$ cat src/rtl/lsu_bus_arbiter_pkg.sv
// lsu_arb_pkg: shared types for the two-master LSU bus arbiter.
// Holds the FSM state encoding, the master id type and the load-latency ceiling.
package lsu_arb_pkg;

   typedef enum logic [1:0] {
      IDLE,
      ISSUE,
      WAIT
   } state_t;

   typedef logic master_id_t;

   localparam master_id_t M0 = 1'b0;
   localparam master_id_t M1 = 1'b1;

   localparam int LD_LAT_MAX = 4;

endpackage

$ cat src/rtl/lsu_bus_arbiter_if.sv
// lsu_bus_arbiter_if: bundles both requester ports and the LSU-side port.
// The slave modport is the arbiter's view; the master modport is the environment
// (requesters plus LSU) driving it.
interface lsu_bus_arbiter_if #(
   parameter int ADDR_W = 32,
   parameter int DATA_W = 32
);

   logic              m0_req_i;
   logic              m0_we_i;
   logic [ADDR_W-1:0] m0_addr_i;
   logic [DATA_W-1:0] m0_wdata_i;
   logic              m0_gnt_o;
   logic              m0_rvalid_o;
   logic [DATA_W-1:0] m0_rdata_o;

   logic              m1_req_i;
   logic              m1_we_i;
   logic [ADDR_W-1:0] m1_addr_i;
   logic [DATA_W-1:0] m1_wdata_i;
   logic              m1_gnt_o;
   logic              m1_rvalid_o;
   logic [DATA_W-1:0] m1_rdata_o;

   logic              lsu_st_en_o;
   logic [ADDR_W-1:0] lsu_addr_o;
   logic [DATA_W-1:0] lsu_st_data_o;
   logic [DATA_W-1:0] lsu_ld_data_i;

   logic              busy_o;

   modport slave (
      input  m0_req_i, m0_we_i, m0_addr_i, m0_wdata_i,
      output m0_gnt_o, m0_rvalid_o, m0_rdata_o,
      input  m1_req_i, m1_we_i, m1_addr_i, m1_wdata_i,
      output m1_gnt_o, m1_rvalid_o, m1_rdata_o,
      output lsu_st_en_o, lsu_addr_o, lsu_st_data_o,
      input  lsu_ld_data_i,
      output busy_o
   );

   modport master (
      output m0_req_i, m0_we_i, m0_addr_i, m0_wdata_i,
      input  m0_gnt_o, m0_rvalid_o, m0_rdata_o,
      output m1_req_i, m1_we_i, m1_addr_i, m1_wdata_i,
      input  m1_gnt_o, m1_rvalid_o, m1_rdata_o,
      input  lsu_st_en_o, lsu_addr_o, lsu_st_data_o,
      output lsu_ld_data_i,
      input  busy_o
   );

endinterface

$ cat src/rtl/lsu_bus_arbiter_pick.sv
// lsu_arb_pick: combinational winner select between the two requesters.
// Build option LSU_ARB_RR_EN: when defined, a tie goes to the master that did not
// win last time; when undefined, m0 always beats m1 and 'last' is ignored.
module lsu_arb_pick
   import lsu_arb_pkg::*;
(
   input  logic       req0,
   input  logic       req1,
   input  master_id_t last,
   output logic       gnt0,
   output logic       gnt1
);

`ifdef LSU_ARB_RR_EN
   // Round-robin: a lone requester always wins; a tie goes to the previous loser.
   always_comb begin
      gnt0 = 1'b0;
      gnt1 = 1'b0;
      if (req0 && req1) begin
         if (last == M0) begin
            gnt1 = 1'b1;
         end else begin
            gnt0 = 1'b1;
         end
      end else begin
         gnt0 = req0;
         gnt1 = req1;
      end
   end
`else
   logic unused_last;

   // Fixed priority: the core pipeline (m0) always wins a tie.
   always_comb begin
      unused_last = last;
      gnt0        = req0;
      gnt1        = req1 && !req0;
   end
`endif

endmodule

$ cat src/rtl/lsu_bus_arbiter.sv
// lsu_bus_arbiter: shares one LSU port between the core pipeline (m0) and the
// debug/program loader (m1). Each access runs grant -> issue -> optional load wait,
// with the load result returned as a one-cycle rvalid pulse to its owner.
// Build option LSU_ARB_RR_EN selects round-robin tie-breaking (see lsu_arb_pick).
module lsu_bus_arbiter
   import lsu_arb_pkg::*;
#(
   parameter int ADDR_W = 32,
   parameter int DATA_W = 32,
   parameter int LD_LAT = 1
) (
   input  logic             clk_i,
   input  logic             rst_ni,
   lsu_bus_arbiter_if.slave bus
);

   localparam logic [1:0] CNT_INIT = 2'(LD_LAT - 1);

   if (LD_LAT < 1 || LD_LAT > LD_LAT_MAX) begin : g_bad_lat
      $error("lsu_bus_arbiter: LD_LAT=%0d outside 1..%0d", LD_LAT, LD_LAT_MAX);
   end

   if ($bits(bus.m0_addr_i) != ADDR_W || $bits(bus.m0_wdata_i) != DATA_W) begin : g_bad_width
      $error("lsu_bus_arbiter: interface widths do not match ADDR_W/DATA_W");
   end

   state_t            state;
   state_t            state_next;
   logic              pick0;
   logic              pick1;
   logic              grant;
   logic              load_done;
   logic              cap_we;
   master_id_t        cap_id;
   master_id_t        last;
   logic [ADDR_W-1:0] cap_addr;
   logic [DATA_W-1:0] cap_wdata;
   logic [1:0]        cnt;
   logic              rvalid0;
   logic              rvalid1;
   logic [DATA_W-1:0] rdata0;
   logic [DATA_W-1:0] rdata1;

   lsu_arb_pick u_pick (
      .req0 (bus.m0_req_i),
      .req1 (bus.m1_req_i),
      .last (last),
      .gnt0 (pick0),
      .gnt1 (pick1)
   );

   // Next-state logic: grants only from IDLE, stores finish after one issue cycle,
   // loads finish when the latency has elapsed (immediately for a 1-cycle LSU).
   always_comb begin
      state_next = state;
      grant      = 1'b0;
      load_done  = 1'b0;
      unique case (state)
         IDLE: begin
            grant = pick0 || pick1;
            if (grant) begin
               state_next = ISSUE;
            end
         end
         ISSUE: begin
            if (cap_we) begin
               state_next = IDLE;
            end else if (LD_LAT == 1) begin
               load_done  = 1'b1;
               state_next = IDLE;
            end else begin
               state_next = WAIT;
            end
         end
         WAIT: begin
            if (cnt == 2'd1) begin
               load_done  = 1'b1;
               state_next = IDLE;
            end
         end
         default: state_next = IDLE;
      endcase
   end

   // State register.
   always_ff @(posedge clk_i or negedge rst_ni) begin
      if (!rst_ni) begin
         state <= IDLE;
      end else begin
         state <= state_next;
      end
   end

   // Latch the winning request and remember who won for the next tie.
   always_ff @(posedge clk_i or negedge rst_ni) begin
      if (!rst_ni) begin
         cap_we    <= 1'b0;
         cap_id    <= M0;
         cap_addr  <= '0;
         cap_wdata <= '0;
         last      <= M1;
      end else if (grant) begin
         cap_we    <= pick1 ? bus.m1_we_i    : bus.m0_we_i;
         cap_addr  <= pick1 ? bus.m1_addr_i  : bus.m0_addr_i;
         cap_wdata <= pick1 ? bus.m1_wdata_i : bus.m0_wdata_i;
         cap_id    <= pick1 ? M1 : M0;
         last      <= pick1 ? M1 : M0;
      end
   end

   // Load latency counter: loaded on issue, counts down while waiting.
   always_ff @(posedge clk_i or negedge rst_ni) begin
      if (!rst_ni) begin
         cnt <= '0;
      end else if (state == ISSUE) begin
         cnt <= CNT_INIT;
      end else if (state == WAIT) begin
         cnt <= cnt - 2'd1;
      end
   end

   // Return load data to its owner only; the other master's result is left alone.
   always_ff @(posedge clk_i or negedge rst_ni) begin
      if (!rst_ni) begin
         rvalid0 <= 1'b0;
         rvalid1 <= 1'b0;
         rdata0  <= '0;
         rdata1  <= '0;
      end else begin
         rvalid0 <= load_done && (cap_id == M0);
         rvalid1 <= load_done && (cap_id == M1);
         if (load_done && (cap_id == M0)) begin
            rdata0 <= bus.lsu_ld_data_i;
         end
         if (load_done && (cap_id == M1)) begin
            rdata1 <= bus.lsu_ld_data_i;
         end
      end
   end

   assign bus.m0_gnt_o      = rst_ni && (state == IDLE) && pick0;
   assign bus.m1_gnt_o      = rst_ni && (state == IDLE) && pick1;
   assign bus.m0_rvalid_o   = rvalid0;
   assign bus.m1_rvalid_o   = rvalid1;
   assign bus.m0_rdata_o    = rdata0;
   assign bus.m1_rdata_o    = rdata1;
   assign bus.lsu_st_en_o   = (state == ISSUE) && cap_we;
   assign bus.lsu_addr_o    = cap_addr;
   assign bus.lsu_st_data_o = cap_wdata;
   assign bus.busy_o        = (state != IDLE);

endmodule

$ cat src/flat_wrapper.sv
// flat-port wrapper written by rule: the top's interface ports become plain ports
module lsu_bus_arbiter_flat import lsu_arb_pkg::*;
#(
   parameter int ADDR_W = 32,
   parameter int DATA_W = 32,
   parameter int LD_LAT = 1
)
  (clk_i, rst_ni, bus_m0_req_i, bus_m0_we_i, bus_m0_addr_i, bus_m0_wdata_i, bus_m0_gnt_o, bus_m0_rvalid_o, bus_m0_rdata_o, bus_m1_req_i, bus_m1_we_i, bus_m1_addr_i, bus_m1_wdata_i, bus_m1_gnt_o, bus_m1_rvalid_o, bus_m1_rdata_o, bus_lsu_st_en_o, bus_lsu_addr_o, bus_lsu_st_data_o, bus_lsu_ld_data_i, bus_busy_o);
  lsu_bus_arbiter_if #(.ADDR_W(ADDR_W), .DATA_W(DATA_W)) bus_i ();
  input  logic clk_i;
  input  logic rst_ni;
  input wire logic [$bits(bus_i.m0_req_i)-1:0] bus_m0_req_i;
  input wire logic [$bits(bus_i.m0_we_i)-1:0] bus_m0_we_i;
  input wire logic [$bits(bus_i.m0_addr_i)-1:0] bus_m0_addr_i;
  input wire logic [$bits(bus_i.m0_wdata_i)-1:0] bus_m0_wdata_i;
  output wire logic [$bits(bus_i.m0_gnt_o)-1:0] bus_m0_gnt_o;
  output wire logic [$bits(bus_i.m0_rvalid_o)-1:0] bus_m0_rvalid_o;
  output wire logic [$bits(bus_i.m0_rdata_o)-1:0] bus_m0_rdata_o;
  input wire logic [$bits(bus_i.m1_req_i)-1:0] bus_m1_req_i;
  input wire logic [$bits(bus_i.m1_we_i)-1:0] bus_m1_we_i;
  input wire logic [$bits(bus_i.m1_addr_i)-1:0] bus_m1_addr_i;
  input wire logic [$bits(bus_i.m1_wdata_i)-1:0] bus_m1_wdata_i;
  output wire logic [$bits(bus_i.m1_gnt_o)-1:0] bus_m1_gnt_o;
  output wire logic [$bits(bus_i.m1_rvalid_o)-1:0] bus_m1_rvalid_o;
  output wire logic [$bits(bus_i.m1_rdata_o)-1:0] bus_m1_rdata_o;
  output wire logic [$bits(bus_i.lsu_st_en_o)-1:0] bus_lsu_st_en_o;
  output wire logic [$bits(bus_i.lsu_addr_o)-1:0] bus_lsu_addr_o;
  output wire logic [$bits(bus_i.lsu_st_data_o)-1:0] bus_lsu_st_data_o;
  input wire logic [$bits(bus_i.lsu_ld_data_i)-1:0] bus_lsu_ld_data_i;
  output wire logic [$bits(bus_i.busy_o)-1:0] bus_busy_o;
  assign bus_i.m0_req_i = bus_m0_req_i;
  assign bus_i.m0_we_i = bus_m0_we_i;
  assign bus_i.m0_addr_i = bus_m0_addr_i;
  assign bus_i.m0_wdata_i = bus_m0_wdata_i;
  assign bus_m0_gnt_o = bus_i.m0_gnt_o;
  assign bus_m0_rvalid_o = bus_i.m0_rvalid_o;
  assign bus_m0_rdata_o = bus_i.m0_rdata_o;
  assign bus_i.m1_req_i = bus_m1_req_i;
  assign bus_i.m1_we_i = bus_m1_we_i;
  assign bus_i.m1_addr_i = bus_m1_addr_i;
  assign bus_i.m1_wdata_i = bus_m1_wdata_i;
  assign bus_m1_gnt_o = bus_i.m1_gnt_o;
  assign bus_m1_rvalid_o = bus_i.m1_rvalid_o;
  assign bus_m1_rdata_o = bus_i.m1_rdata_o;
  assign bus_lsu_st_en_o = bus_i.lsu_st_en_o;
  assign bus_lsu_addr_o = bus_i.lsu_addr_o;
  assign bus_lsu_st_data_o = bus_i.lsu_st_data_o;
  assign bus_i.lsu_ld_data_i = bus_lsu_ld_data_i;
  assign bus_busy_o = bus_i.busy_o;
  lsu_bus_arbiter #(.ADDR_W(ADDR_W), .DATA_W(DATA_W), .LD_LAT(LD_LAT)) u_core (.clk_i(clk_i), .rst_ni(rst_ni), .bus(bus_i));
endmodule
$ cat config.mk
export PLATFORM = ihp-sg13g2
export DESIGN_NAME = lsu_bus_arbiter_flat
export DESIGN_NICKNAME = d
export VERILOG_FILES = /design/src/rtl/lsu_bus_arbiter_pkg.sv /design/src/rtl/lsu_bus_arbiter_if.sv /design/src/rtl/lsu_bus_arbiter_pick.sv /design/src/rtl/lsu_bus_arbiter.sv /design/src/flat_wrapper.sv
export SDC_FILE = /design/constraint.sdc
export NUM_CORES = 1
export LEC_CHECK = 0
export BUFFER_PORTS_ARGS = -buffer_cell sg13g2_buf_2
export CORE_ASPECT_RATIO = 0.75
export CORE_MARGIN = 25
export CORE_UTILIZATION = 35
export CTS_BUF_LIST = sg13g2_buf_4
export CTS_CLUSTER_DIAMETER = 120
export CTS_CLUSTER_SIZE = 6
export DETAILED_ROUTE_END_ITERATION = 8
export PLACE_DENSITY = 0.68
export SETUP_SLACK_MARGIN = 0.5
export SLEW_MARGIN = 10
export SYNTH_ARGS = -nofsm -noshare
export SYNTH_HDL_FRONTEND = slang
export SYNTH_SLANG_ARGS = --single-unit
$ cat constraint.sdc
create_clock -name clk_i -period 0.95 [get_ports clk_i]
set_input_delay 0.285 -clock clk_i [delete_from_list [all_inputs] [get_ports clk_i]]
set_output_delay 0.285 -clock clk_i [all_outputs]
set_load 0.01 [all_outputs]
; Word level (Yosys, flattened, before mapping)
; Index checks and enable logic that the tools add are counted.
[word_totals]
output_inout_bits = 134
regBits = 136
word_cells = 43
[classes]
n_reduce_logical = 13
n_bitwise = 1
n_mux = 13
addsub = 1
eq_ne = 5
[ops]
columns = cell, n
row1 = $mux W32, 2
row2 = $mux W2, 4
row3 = $logic_and A1 B1 Y1, 7
row4 = $mux W1, 5
row5 = $eq A2 B1 Y1 const B, 2
row6 = $ne A2 B1 Y1 const B, 2
row7 = $pmux W2 S2, 1
row8 = $reduce_bool A2 Y1, 2
row9 = $eq A2 B2 Y1 const B, 1
row10 = $logic_not A2 Y1, 1
row11 = $pmux W1 S2, 1
row12 = $reduce_and A2 Y1, 1
row13 = $sub A2 B1 Y2 const B, 1
row14 = $logic_not A1 Y1, 1
row15 = $logic_or A1 B1 Y1, 1
row16 = $not A1 Y1, 1

; Logic depth before layout (Yosys ltp)
; Gate-level depths: netlist (run 1).
[logic_depth]
ltp_word = 5
mapped_depth = 6
ltp_nobuf = 3

; Hierarchy
; A second synthesis (run 1) with hierarchy kept.
[unflattened]
hier_cells = 521
hier_area_um2 = 10950.5
[by_module_without_submodules]
columns = mod, area_per_inst_um2, n_inst, seq_area_each_um2, cells_each
row1 = lsu_bus_arbiter, 10930.5, 1, 6564.5, 519
row2 = lsu_arb_pick, 20.0, 1, 0.0, 2

; Least setup slack after synthesis (run 1)
; OpenSTA, ideal clock, no wires.
[synth_path]
path_kind = input port to output port
startpoint = input port bus_m0_req_i
endpoint = output port bus_m1_gnt_o
slack_ps = -113
arrival_time_ps = 778
cell_stages = 5
path_cell_list = buf_4 nand2b_1 buf_8 buf_8 nor3_1
[synth_via]
elab_chain_cells = 3
[synth_lines]
columns = item, line_no
row1 = from (decl), flat_wrapper.sv:12  ; input wire logic [$bits(bus_i.m0_req_i)-1:0] bus_m0_req_i;
row2 = $logic_not A1 Y1, lsu_bus_arbiter_pick.sv:37  ; gnt1 = req1 && !req0;
row3 = $logic_and A1 B1 Y1, lsu_bus_arbiter_pick.sv:37
row4 = $logic_and A1 B1 Y1, lsu_bus_arbiter.sv:142  ; assign bus.m1_gnt_o = rst_ni && (state == IDLE) && pick1;
row5 = to (decl), flat_wrapper.sv:23  ; output wire logic [$bits(bus_i.m1_gnt_o)-1:0] bus_m1_gnt_o;
; No other way between the ends.

; Worst setup path in the final report (run 1)
[layout_path]
startpoint = register u_core.state[0]
endpoint = output port bus_m0_gnt_o
[layout_via]
elab_chain_cells = 3
[layout_lines]
columns = item, line_no
row1 = from (decl), lsu_bus_arbiter.sv:27  ; state_t state;
row2 = from (signal assigned), lsu_bus_arbiter.sv:90  ; state <= state_next;
row3 = $logic_not A2 Y1, lsu_bus_arbiter.sv:141  ; assign bus.m0_gnt_o = rst_ni && (state == IDLE) && pick0;
row4 = $logic_and A1 B1 Y1 (2 in series), lsu_bus_arbiter.sv:141
row5 = to (decl), flat_wrapper.sv:16  ; output wire logic [$bits(bus_i.m0_gnt_o)-1:0] bus_m0_gnt_o;
; No other way between the ends.

==> results of run 1 <==
placed cells by master, fill, tap and decap left out, drive strengths merged:
| cell type | count |
|---|---|
| nand2 | 1 |
| a22oi | 63 |
| dfrbpq | 133 |
| and3 | 1 |
| o21ai | 65 |
| a221oi | 2 |
| nand2b | 65 |
| nor2b | 5 |
| nor3 | 1 |
| nor2 | 4 |
| buf | 555 |
| inv | 77 |
| mux2 | 64 |
metrics by stage:
step,setup slack [ps],hold slack [ps],util
4_1_cts,-295.2,59.70,0.6095
3_3_place_gp,-156.8,285.6,0.4886
5_1_grt,-369.8,39.72,0.6248
2_1_floorplan,-52.25,287.8,-
6_report,-283.9,87.53,0.6248
3_5_place_dp,-243.9,287.9,0.4891
power breakdown:
group          internal (mW)  switching [mW]
sequential              10.3           0.998
combinational           5.32            2.25
clock                   1.90            1.53
total                   17.5            4.78
cell families after synthesis:
group           after synthesis  synth area share
flops                       133            0.6053
compound gates              130            0.1210
buf+inv                     108            0.1008
mux                          64            0.1079
simple gates                 77           0.06506
layout make-up:
class,instances,area (um2),share of cell area
timing repair buffer,506,7528,0.4045
clock buffer,49,711.2,0.03821
multi-input combinational,271,3181,0.1709
inverter,70,404.6,0.02174
clock inverter,7,38.10,0.002047
sequential,133,6750,0.3626
worst max-delay path, delay by kind of cell (launching register included):
family	cells	cell delay [ps]
flip-flops	1	190
buffers and inverters	4	260
AND/OR/NAND/NOR	1	110
what timing repair did:
action / CTS / global route
resized for setup: 178 / 16
setup buffers: 62 / 38
setup endpoints to repair: 299 / 271
pin swaps: 62 / 1
hold buffers: 0 / 0
routing by layer:
| layer | global-route usage | part of all wire | wire (um) | up-vias |
|---|---|---|---|---|
| Metal5 | 0 | 0.00018 | 6 | - |
| Metal4 | 0.002831 | 0.022 | 744 | 2 |
| Metal3 | 0.1212 | 0.39 | 13020 | 92 |
| Metal2 | 0.2178 | 0.59 | 19690 | 2636 |
| Metal1 | - | - | - | 2890 |
how the worst max path moves through the flow:
| stage | from | cells after the start | slack [ps] | endpoint |
|---|---|---|---|---|
| 6_report | u_core.state[0]$_DFFE_PN0P_ | 5 | -280 | bus_m0_gnt_o |
| 5_1_grt | u_core.state[0]$_DFFE_PN0P_ | 5 | -370 | bus_m0_gnt_o |
| 4_1_cts | u_core.state[0]$_DFFE_PN0P_ | 5 | -300 | bus_m0_gnt_o |
| 3_5_place_dp | bus_m0_req_i | 8 | -240 | u_core.bus.lsu_addr_o[23]$_DFFE_PN0P_ |
| 3_3_place_gp | bus_m1_req_i | 5 | -160 | u_core.bus.lsu_addr_o[19]$_DFFE_PN0P_ |
| 2_1_floorplan | bus_m0_req_i | 5 | -50 | bus_m1_gnt_o |
registers in the layout (all words and copies together), names as in the netlist:
register	cells
u_core.bus.lsu_addr_o	32
u_core.bus.lsu_st_data_o	32
u_core.bus.m0_rdata_o	32
u_core.bus.m1_rdata_o	32
u_core.bus.m0_rvalid_o	1
u_core.bus.m1_rvalid_o	1
u_core.cap_id	1
u_core.cap_we	1
u_core.state	1
==> run summary, run 1 <==
• maxcap violations: 0
• leading register cell type out of synthesis: sg13g2_dfrbpq_1
• share of the synthesized area in the top cell type: 0.6053
• worst hold path stage count: 3
• DP Area: 0.01457 mm2
• final instance area: 0.01861 mm2
• total power divided by cell area: 1198 mW/mm2
• initial core utilization: 0.3614
• fraction of the yosys area taken by sequential cells: 0.6053
• launch point of the worst hold path: bus_m0_addr_i[28]
• number of inserted diodes: 0
• achievable clock frequency: 0.8104 GHz
• filler instances: 1,381
• Final Hold Vio Count: 0
• worst reg2reg startpoint: u_core.state[0]$_DFFE_PN0P_
• Worst R2R End: u_core.bus.m1_rdata_o[30]$_DFFE_PN0P_
• critical path endpoint category: primary output
• slowest cell on the critical path: sg13g2_dfrbpq_2
• global placement routability congestion: 0.5894
• post-synth design cell area: 0.01077 mm2
• number of placement rows: 39
• Hold WC Path Type: in2reg
• GRT Util Overall: 0.08283
• CTS tree: done
• crit-path max cell delay: 190 ps
• total design power: 22.30 mW
• overall routed net length: 33,450 um
• top-level port count: 300
• number of max-slew violations in the final report: 0
• CP max FO: 4
• number of antenna violations at the first check in global routing: 0
• clock slew at reported path FFs: 40 ps
• violated checks: fanout limit, setup timing
• number of tap cells inserted: 0
• via count of the first global-routing pass: 6,057
• worst-case headroom to the max-slew limit: 0.9247
• FF-to-FF setup slack: -100 ps
• HPWL after detailed placement: 24,950 um
• setup TNS: -6206 ps
• Worst Max-Slew Pin Slew: 188.7 ps
• top cell types by occurrence after synthesis: sg13g2_dfrbpq_1 (133), sg13g2_inv_1 (69), sg13g2_nand2b_1 (65), sg13g2_o21ai_1 (65), sg13g2_mux2_1 (64)
• library cell with the highest instance count after synthesis: sg13g2_dfrbpq_1
• post-synth net total: 678
• Std-Cell Core Area: 0.02979 mm2
• horizontal extent of the die: 252.5 um
• average instance area after synthesis: 21.03 um2
• Iter 0 DRT Violations: 295
• crit start category: flop
• cells along the critical path: buf_8 -> inv_8 -> buf_8 -> and3_1 -> buf_2
• IO buf count: 299
• vertical die dimension: 201.9 um
• Data arrival, critical path: 950 ps
• #FFs+latches synth: 133
• vias after detailed routing: 5,620
• setup repair after global routing missed its margin: yes
• cell with the most instances on the worst path: sg13g2_buf_8
• DRC Markers: 0
• Final Skew: 8.839 ps
• fraction of final layout cells with drive strength greater than 1: 0.5531
• setup slack after layout: -283.9 ps
• average wire per standard cell: 32.29 um
• pin count of the biggest net entering global routing: 17
• cell taking the most area after synthesis: sg13g2_dfrbpq_1
• total global routing overflow: 0
• top post-synthesis cells by area: sg13g2_dfrbpq_1 (61%), sg13g2_mux2_1 (11%), sg13g2_a22oi_1 (6.3%), sg13g2_nand2b_1 (5.5%), sg13g2_o21ai_1 (5.5%)
• crit share post-route: 1.299
• Post-Layout Cell Count: 1,036
• H-tree levels: 5
• WP data required: 660 ps
• Final Net Count: 1,197
• cells after synthesis: 512
• Tmin final: 1234 ps
• Cell variety after synth: 19
• leakage power summed over all cells: 927.6 nW
• Peak supply drop: 17,410 uV
• average vias per placed instance: 5.425
• area added between synthesis and finish: 72.87%
• Synth warnings: 1
• Placed Instances: 880
• sinks on the clock net: 133
• number of buffers created by CTS: 49
• Detail Route Antenna Nets: 0
• depth of the worst register-to-register path: 8
• TritonRoute pass-1 iters: 4
• CTS root buf: sg13g2_buf_4
• CTS max path bufs: 3
• first-pass GRT wire length: 47,640 um
• run status: finished, violations left
• die area: 0.05098 mm2
• count of endpoints failing setup in the final report: 143
• clock insertion delay at the later pin of the skew report: 390 ps
• pins over their fanout limit: 1
• critical path type: reg2out
• endpoint with the worst hold slack: u_core.bus.lsu_addr_o[28]$_DFFE_PN0P_
(Power assumes the default switching activity.)
==> inputs of run 2 (changes only) <==
==> constraint.sdc (replaced) <==
create_clock -name clk_i -period 0.95 [get_ports clk_i]
set_input_delay 0.285 -clock clk_i [delete_from_list [all_inputs] [get_ports clk_i]]
set_output_delay 0.285 -clock clk_i [all_outputs]
set_load 0.005 [all_outputs]
==> run 2 against run 1 <==
Net effect: the flow still finishes with violations (fanout limit, setup timing); total power shrank 15%; sequential share of layout area grew 3.1 points; clock power shrank 1%; die area is the same; register-to-register slack is essentially flat; combinational power shrank 34%; largest power group unchanged; highest routed layer is now Metal4.
==> run summary, run 2 (same netlist as run 1, synthesis figures left out) <==
• Std-Cell Core Area: 0.02979 mm2, unchanged
• number of inserted diodes: 0, unchanged
• total power divided by cell area: 1134 mW/mm2, -5.3%
• filler instances: 1,571, +14%
• Hold-fix buffers, CTS: 0, unchanged
• crit share post-route: 1.221, -0.07766
• average wire per standard cell: 31.04 um, -3.9%
• global placement routability congestion: 0.5924, +0.51%
• IO buf count: 299, unchanged
• critical path endpoint category: primary output
• worst-case headroom to the max-slew limit: 0.9154, -0.009301
• H-tree levels: 5, unchanged
• fraction of final layout cells with drive strength greater than 1: 0.4628, -0.09030
• violated checks: fanout limit, setup timing
• critical path type: reg2out
• pin count of the biggest net entering global routing: 17, unchanged
• HPWL after detailed placement: 25,290 um, +1.4%
• number of buffers created by CTS: 49, unchanged
• sinks on the clock net: 133, unchanged
• overall routed net length: 32,530 um, -2.8%
• CTS tree: done
• CTS max path bufs: 3, unchanged
• area used by multi-input combinational logic: 0.003186 mm2, +0.17%
• Worst Max-Slew Pin Slew: 212.1 ps, +23.32 ps
• crit start category: flop
• number of placement rows: 39, unchanged
• CTS root buf: sg13g2_buf_4
• DRC Markers: 0, unchanged
• final instance area: 0.01674 mm2, -10%
• die area: 0.05098 mm2, unchanged
• vias after detailed routing: 5,566, -0.96%
• initial core utilization: 0.3614, unchanged
• Peak supply drop: 20,900 uV, +20%
• total global routing overflow: 0, unchanged
• TritonRoute pass-1 iters: 5, +1
• leakage power summed over all cells: 972.1 nW, +4.8%
• layer carrying the most global-route usage: Metal2
• Final Skew: 12.03 ps, +3.194 ps
• Iter 0 DRT Violations: 260, -12%
• run status: finished, violations left
• Metal4 layer usage reported by global route: 0.0005828, -0.002248
• global-route Metal3 utilization: 0.1266, +0.005466
• pins over their fanout limit: 1, unchanged
• number of max-slew violations in the final report: 0, unchanged
• setup slack after layout: -210.1 ps, +73.77 ps
• CP max FO: 4, unchanged
• count of endpoints failing setup in the final report: 70, -51%
• footprint of the flip-flops and latches: 0.006599 mm2, -2.2%
• GRT Util Overall: 0.07966, -0.003173
• Final Hold Vio Count: 0, unchanged
• total design power: 19.00 mW, -15%
• vertical die dimension: 201.9 um, unchanged
• Hold WC Path Type: in2reg
• clock insertion delay at the later pin of the skew report: 390 ps, about the same
• Data arrival, critical path: 880 ps, -70 ps
• Final Net Count: 1,210, +1.1%
• setup repair after global routing missed its margin: yes
• maxcap violations: 0, unchanged
• most frequent cells in the layout: sg13g2_buf_2 (305), sg13g2_buf_1 (138), sg13g2_dfrbpq_1 (87)
• setup TNS: -5736 ps, +470.1 ps
• Tmin final: 1160 ps, -73.77 ps
• WP data required: 660 ps, about the same
• DP Area: 0.01416 mm2, -2.8%
• commonest non-fill, non-tap cell in the layout: sg13g2_buf_2
• first-pass GRT wire length: 45,920 um, -3.6%
• clock slew at reported path FFs: 40 ps, about the same
• Metal2 Usage GRT: 0.1988, -0.01898
• number of tap cells inserted: 0, unchanged
• Detail Route Antenna Nets: 0, unchanged
• achievable clock frequency: 0.8620 GHz, +6.4%
• top-level port count: 300, unchanged
• area added between synthesis and finish: 55.51%
• average vias per placed instance: 5.311, -2.1%
• horizontal extent of the die: 252.5 um, unchanged
• via count of the first global-routing pass: 5,942, -1.9%
• number of antenna violations at the first check in global routing: 0, unchanged
==> run 2: cell types whose count changed in the layout (fill, tap and decap cells not counted), moves of 3 or more <==
cell / before / now
sg13g2_buf_1: 119 / 138
sg13g2_dfrbpq_1: 4 / 87
sg13g2_buf_8: 181 / 49
sg13g2_buf_2: 183 / 305
sg13g2_buf_16: 13 / 16
sg13g2_dfrbpq_2: 129 / 46
==> run 2: report_power, final <==
group,switching (mW),internal (mW)
Sequential,0.612,10.0
Combinational,1.85,3.11
Clock,1.49,1.90
Total,3.95,15.0
==> run 2: path summary, 6_finish.rpt <==
path                       slack [ps]                               startpoint                                  endpoint  cells past startpoint
max                              -210              u_core.state[0]$_DFFE_PN0P_                           bus_lsu_st_en_o                      5
min                               100                     bus_lsu_ld_data_i[0]      u_core.bus.m1_rdata_o[0]$_DFFE_PN0P_                      2
max reg2reg                      -110              u_core.state[0]$_DFFE_PN0P_     u_core.bus.lsu_addr_o[22]$_DFFE_PN0P_                      9
min reg2reg                       300  u_core.bus.lsu_st_data_o[9]$_DFFE_PN0P_   u_core.bus.lsu_st_data_o[9]$_DFFE_PN0P_                      2
max in group asynchronous         490                                   rst_ni     u_core.bus.m0_rdata_o[23]$_DFFE_PN0P_                      6
min in group asynchronous         190                                   rst_ni  u_core.bus.lsu_st_data_o[12]$_DFFE_PN0P_                      2
==> run 2: per-layer routing <==
metal   up-vias  wire length, um
Metal5        -                0
Metal1     2919                -
Metal3       81            13820
Metal2     2566            18070
Metal4        0              640
==> run 2: final cells by class <==
class	instances	share of cell area
Clock buffer	49	0.04248
Multi-Input combinational cell	271	0.1903
Inverter	70	0.02417
Timing Repair Buffer	519	0.3470
Sequential cell	133	0.3941
Clock inverter	6	0.001951
==> run 2: metrics by stage <==
step | cells | setup slack, ps | hold WS, ps | utilization
floorplan | 512 | -29.59 | 275.8 | -
global placement | 865 | -128.2 | 280.5 | 0.4743
detailed placement | 869 | -349.1 | 284.0 | 0.4752
CTS | 1015 | -252.3 | 68.46 | 0.5408
global route | 1048 | -289.7 | 37.42 | 0.5620
finish | 1048 | -210.1 | 95.65 | 0.5620
==> run 2: timing repair <==
item,4_1_cts,5_1_grt
pin swaps,9,30
setup endpoints to repair,351,267
hold endpoints to repair,0,0
gates resized for setup,62,61
setup buffers,91,33
==> run 2: critical path: stages, from the launching register on <==
cell and delay [ps]:
sg13g2_dfrbpq_2 200, sg13g2_buf_8 80, sg13g2_inv_8 20, sg13g2_buf_8 70, sg13g2_nor2_2 40, sg13g2_buf_2 90
==> inputs of run 3 (changes only) <==
- SKIP_CTS_REPAIR_TIMING: not set -> 1
==> run 3 against run 2 <==
Net effect: first-iteration DRC count down 8.1%; flip-flop and latch count unchanged; the run still ends with fanout limit, setup timing unresolved; wire length shrank 2.6%; non-clock buffer count decreased by 48.
==> run summary, run 3 (same netlist as run 1, synthesis figures left out) <==
• commonest non-fill, non-tap cell in the layout: sg13g2_buf_2
• setup repair after global routing missed its margin: yes
• CP max FO: 4, unchanged
• relative contribution of combinational cells to total power: 0.257, -0.005
• critical path type: reg2out
• worst hold path stage count: 2, unchanged
• cell internal pwr: 15.13 mW, +0.60%
• H-tree levels: 5, unchanged
• fraction of final layout cells with drive strength greater than 1: 0.5030, +0.04021
• clock slew at reported path FFs: 40 ps, about the same
• clock insertion delay at the later pin of the skew report: 380 ps, about the same
• layer carrying the most global-route usage: Metal2
• setup TNS: -802.1 ps, +4934 ps
• IO buf count: 299, unchanged
• DR WL Metal4: 310 um, -52%
• Detail Route Antenna Nets: 0, unchanged
• WP data required: 660 ps, about the same
• worst-case headroom to the max-slew limit: 0.9257, +0.01023
• top-level port count: 300, unchanged
• Iter 0 DRT Violations: 239, -8.1%
• crit share post-route: 1.241, +0.01979
• TritonRoute pass-1 iters: 4, -1
• area added between synthesis and finish: 54.43%
• clock network power share: 0.177, about the same
• Worst Max-Slew Pin Slew: 186.4 ps, -25.64 ps
• violated checks: fanout limit, setup timing
• pre-CTS WS: -349.1 ps, unchanged
• critical path endpoint category: primary output
• global-route Metal3 utilization: 0.1237, -0.002898
• run status: finished, violations left
• overall routed net length: 31,700 um, -2.6%
• vias after detailed routing: 5,339, -4.1%
• number of buffers created by CTS: 49, unchanged
• Hold WC Path Type: in2reg
• number of max-slew violations in the final report: 0, unchanged
• die area: 0.05098 mm2, unchanged
• Peak supply drop: 28,350 uV, +36%
• final instance area: 0.01663 mm2, -0.69%
• total design power: 18.98 mW, about the same
• Metal4 layer usage reported by global route: 0, -0.0005828
• CTS root buf: sg13g2_buf_4
• depth of the worst register-to-register path: 6, -3
• pins over their fanout limit: 1, unchanged
• horizontal extent of the die: 252.5 um, unchanged
• Final Skew: 9.794 ps, -2.239 ps
• Std-Cell Core Area: 0.02979 mm2, unchanged
• Flop pwr share: 0.566, +0.006
• setup slack after layout: -228.9 ps, -18.80 ps
• average wire per standard cell: 31.70 um, +2.1%
• sinks on the clock net: 133, unchanged
• number of placement rows: 39, unchanged
• Final Hold Vio Count: 0, unchanged
• maxcap violations: 0, unchanged
• GRT Util Overall: 0.07643, -0.003228
• average vias per placed instance: 5.339, +0.53%
• Data arrival, critical path: 890 ps, about the same
• Metal2 wire length: 17,750 um, -1.8%
• most frequent cells in the layout: sg13g2_buf_2 (291), sg13g2_buf_1 (94), sg13g2_inv_1 (73)
• sw frac: 0.2028, -0.005193
• cells along the critical path: buf_8 -> buf_1 -> nor3_2 -> buf_2
• Final Net Count: 1,162, -4.0%
• global placement routability congestion: 0.5924, unchanged
• number of antenna violations at the first check in global routing: 0, unchanged
• net switching component of the power: 3.851 mW, -2.5%
• Tmin final: 1179 ps, +18.80 ps
• Metal3 Routed Length: 13,640 um, -1.3%
• initial core utilization: 0.3614, unchanged
• crit start category: flop
• first-pass GRT wire length: 43,860 um, -4.5%
• via count of the first global-routing pass: 5,565, -6.3%
• number of inserted diodes: 0, unchanged
• leakage power summed over all cells: 985.6 nW, +1.4%
• DP Area: 0.01416 mm2, unchanged
• Metal2 Usage GRT: 0.1885, -0.01032
• CTS max path bufs: 3, unchanged
• count of endpoints failing setup in the final report: 6, -91%
• DRC Markers: 0, unchanged
• number of tap cells inserted: 0, unchanged
• pin count of the biggest net entering global routing: 17, unchanged
• HPWL after detailed placement: 25,290 um, unchanged
• CTS tree: done
• crit-path max cell delay: 200 ps, about the same
• total global routing overflow: 0, unchanged
• vertical die dimension: 201.9 um, unchanged
• CP Depth: 4, -1
• slowest cell on the critical path: sg13g2_dfrbpq_2
• crit-path leading delay family: buffers and inverters
• count of buffering cells on the critical path with inverters included: 3, -1
• total power divided by cell area: 1142 mW/mm2, +0.64%
• achievable clock frequency: 0.8482 GHz, -1.6%
## run 3: metrics by stage
| step | std cells | utilization | hold WS, ps |
|---|---|---|---|
| 6_report | 1000 | 0.5581 | 99.56 |
| 2_1_floorplan | 512 | - | 275.8 |
| 5_1_grt | 1000 | 0.5581 | 37.16 |
| 4_1_cts | 924 | 0.5002 | 68.46 |
| 3_3_place_gp | 865 | 0.4743 | 280.5 |
| 3_5_place_dp | 869 | 0.4752 | 284.0 |
## run 3: layer usage
| metal | share of wire | up-vias |
|---|---|---|
| Metal1 | - | 2812 |
| Metal3 | 0.43 | 53 |
| Metal2 | 0.56 | 2474 |
| Metal5 | 0 | - |
| Metal4 | 0.0098 | 0 |
## run 3: path summary, 6_finish.rpt
kind                                                            endpoint  slack [ps]                                  from
worst max register to register     u_core.bus.m1_rdata_o[23]$_DFFE_PN0P_          10           u_core.state[0]$_DFFE_PN0P_
worst max-delay path                                        bus_m1_gnt_o        -230           u_core.state[0]$_DFFE_PN0P_
min in group asynchronous       u_core.bus.lsu_st_data_o[12]$_DFFE_PN0P_         200                                rst_ni
worst min-delay path                u_core.bus.m0_rdata_o[1]$_DFFE_PN0P_         100                  bus_lsu_ld_data_i[1]
worst min register to register      u_core.bus.lsu_addr_o[2]$_DFFE_PN0P_         300  u_core.bus.lsu_addr_o[2]$_DFFE_PN0P_
max in group asynchronous          u_core.bus.m0_rdata_o[23]$_DFFE_PN0P_         480                                rst_ni
## run 3: power by group through the flow
stage	Clock (mW)	Combinational, mW	Sequential [mW]
finish	3.36	4.87	10.8
detailed placement	0	3.87	10.6
CTS	3.42	3.86	10.5
global placement	0	3.81	10.6
floorplan	0	1.53	10.5
global route	3.69	5.25	10.9
## run 3: layout make-up
| class | instances | area [um2] |
|---|---|---|
| timing repair buffer | 471 | 5661 |
| multi-input combinational | 271 | 3186 |
| clock buffer | 49 | 711.2 |
| clock inverter | 6 | 32.66 |
| inverter | 70 | 397.4 |
| sequential | 133 | 6639 |
| fill | 1561 | 13160 |
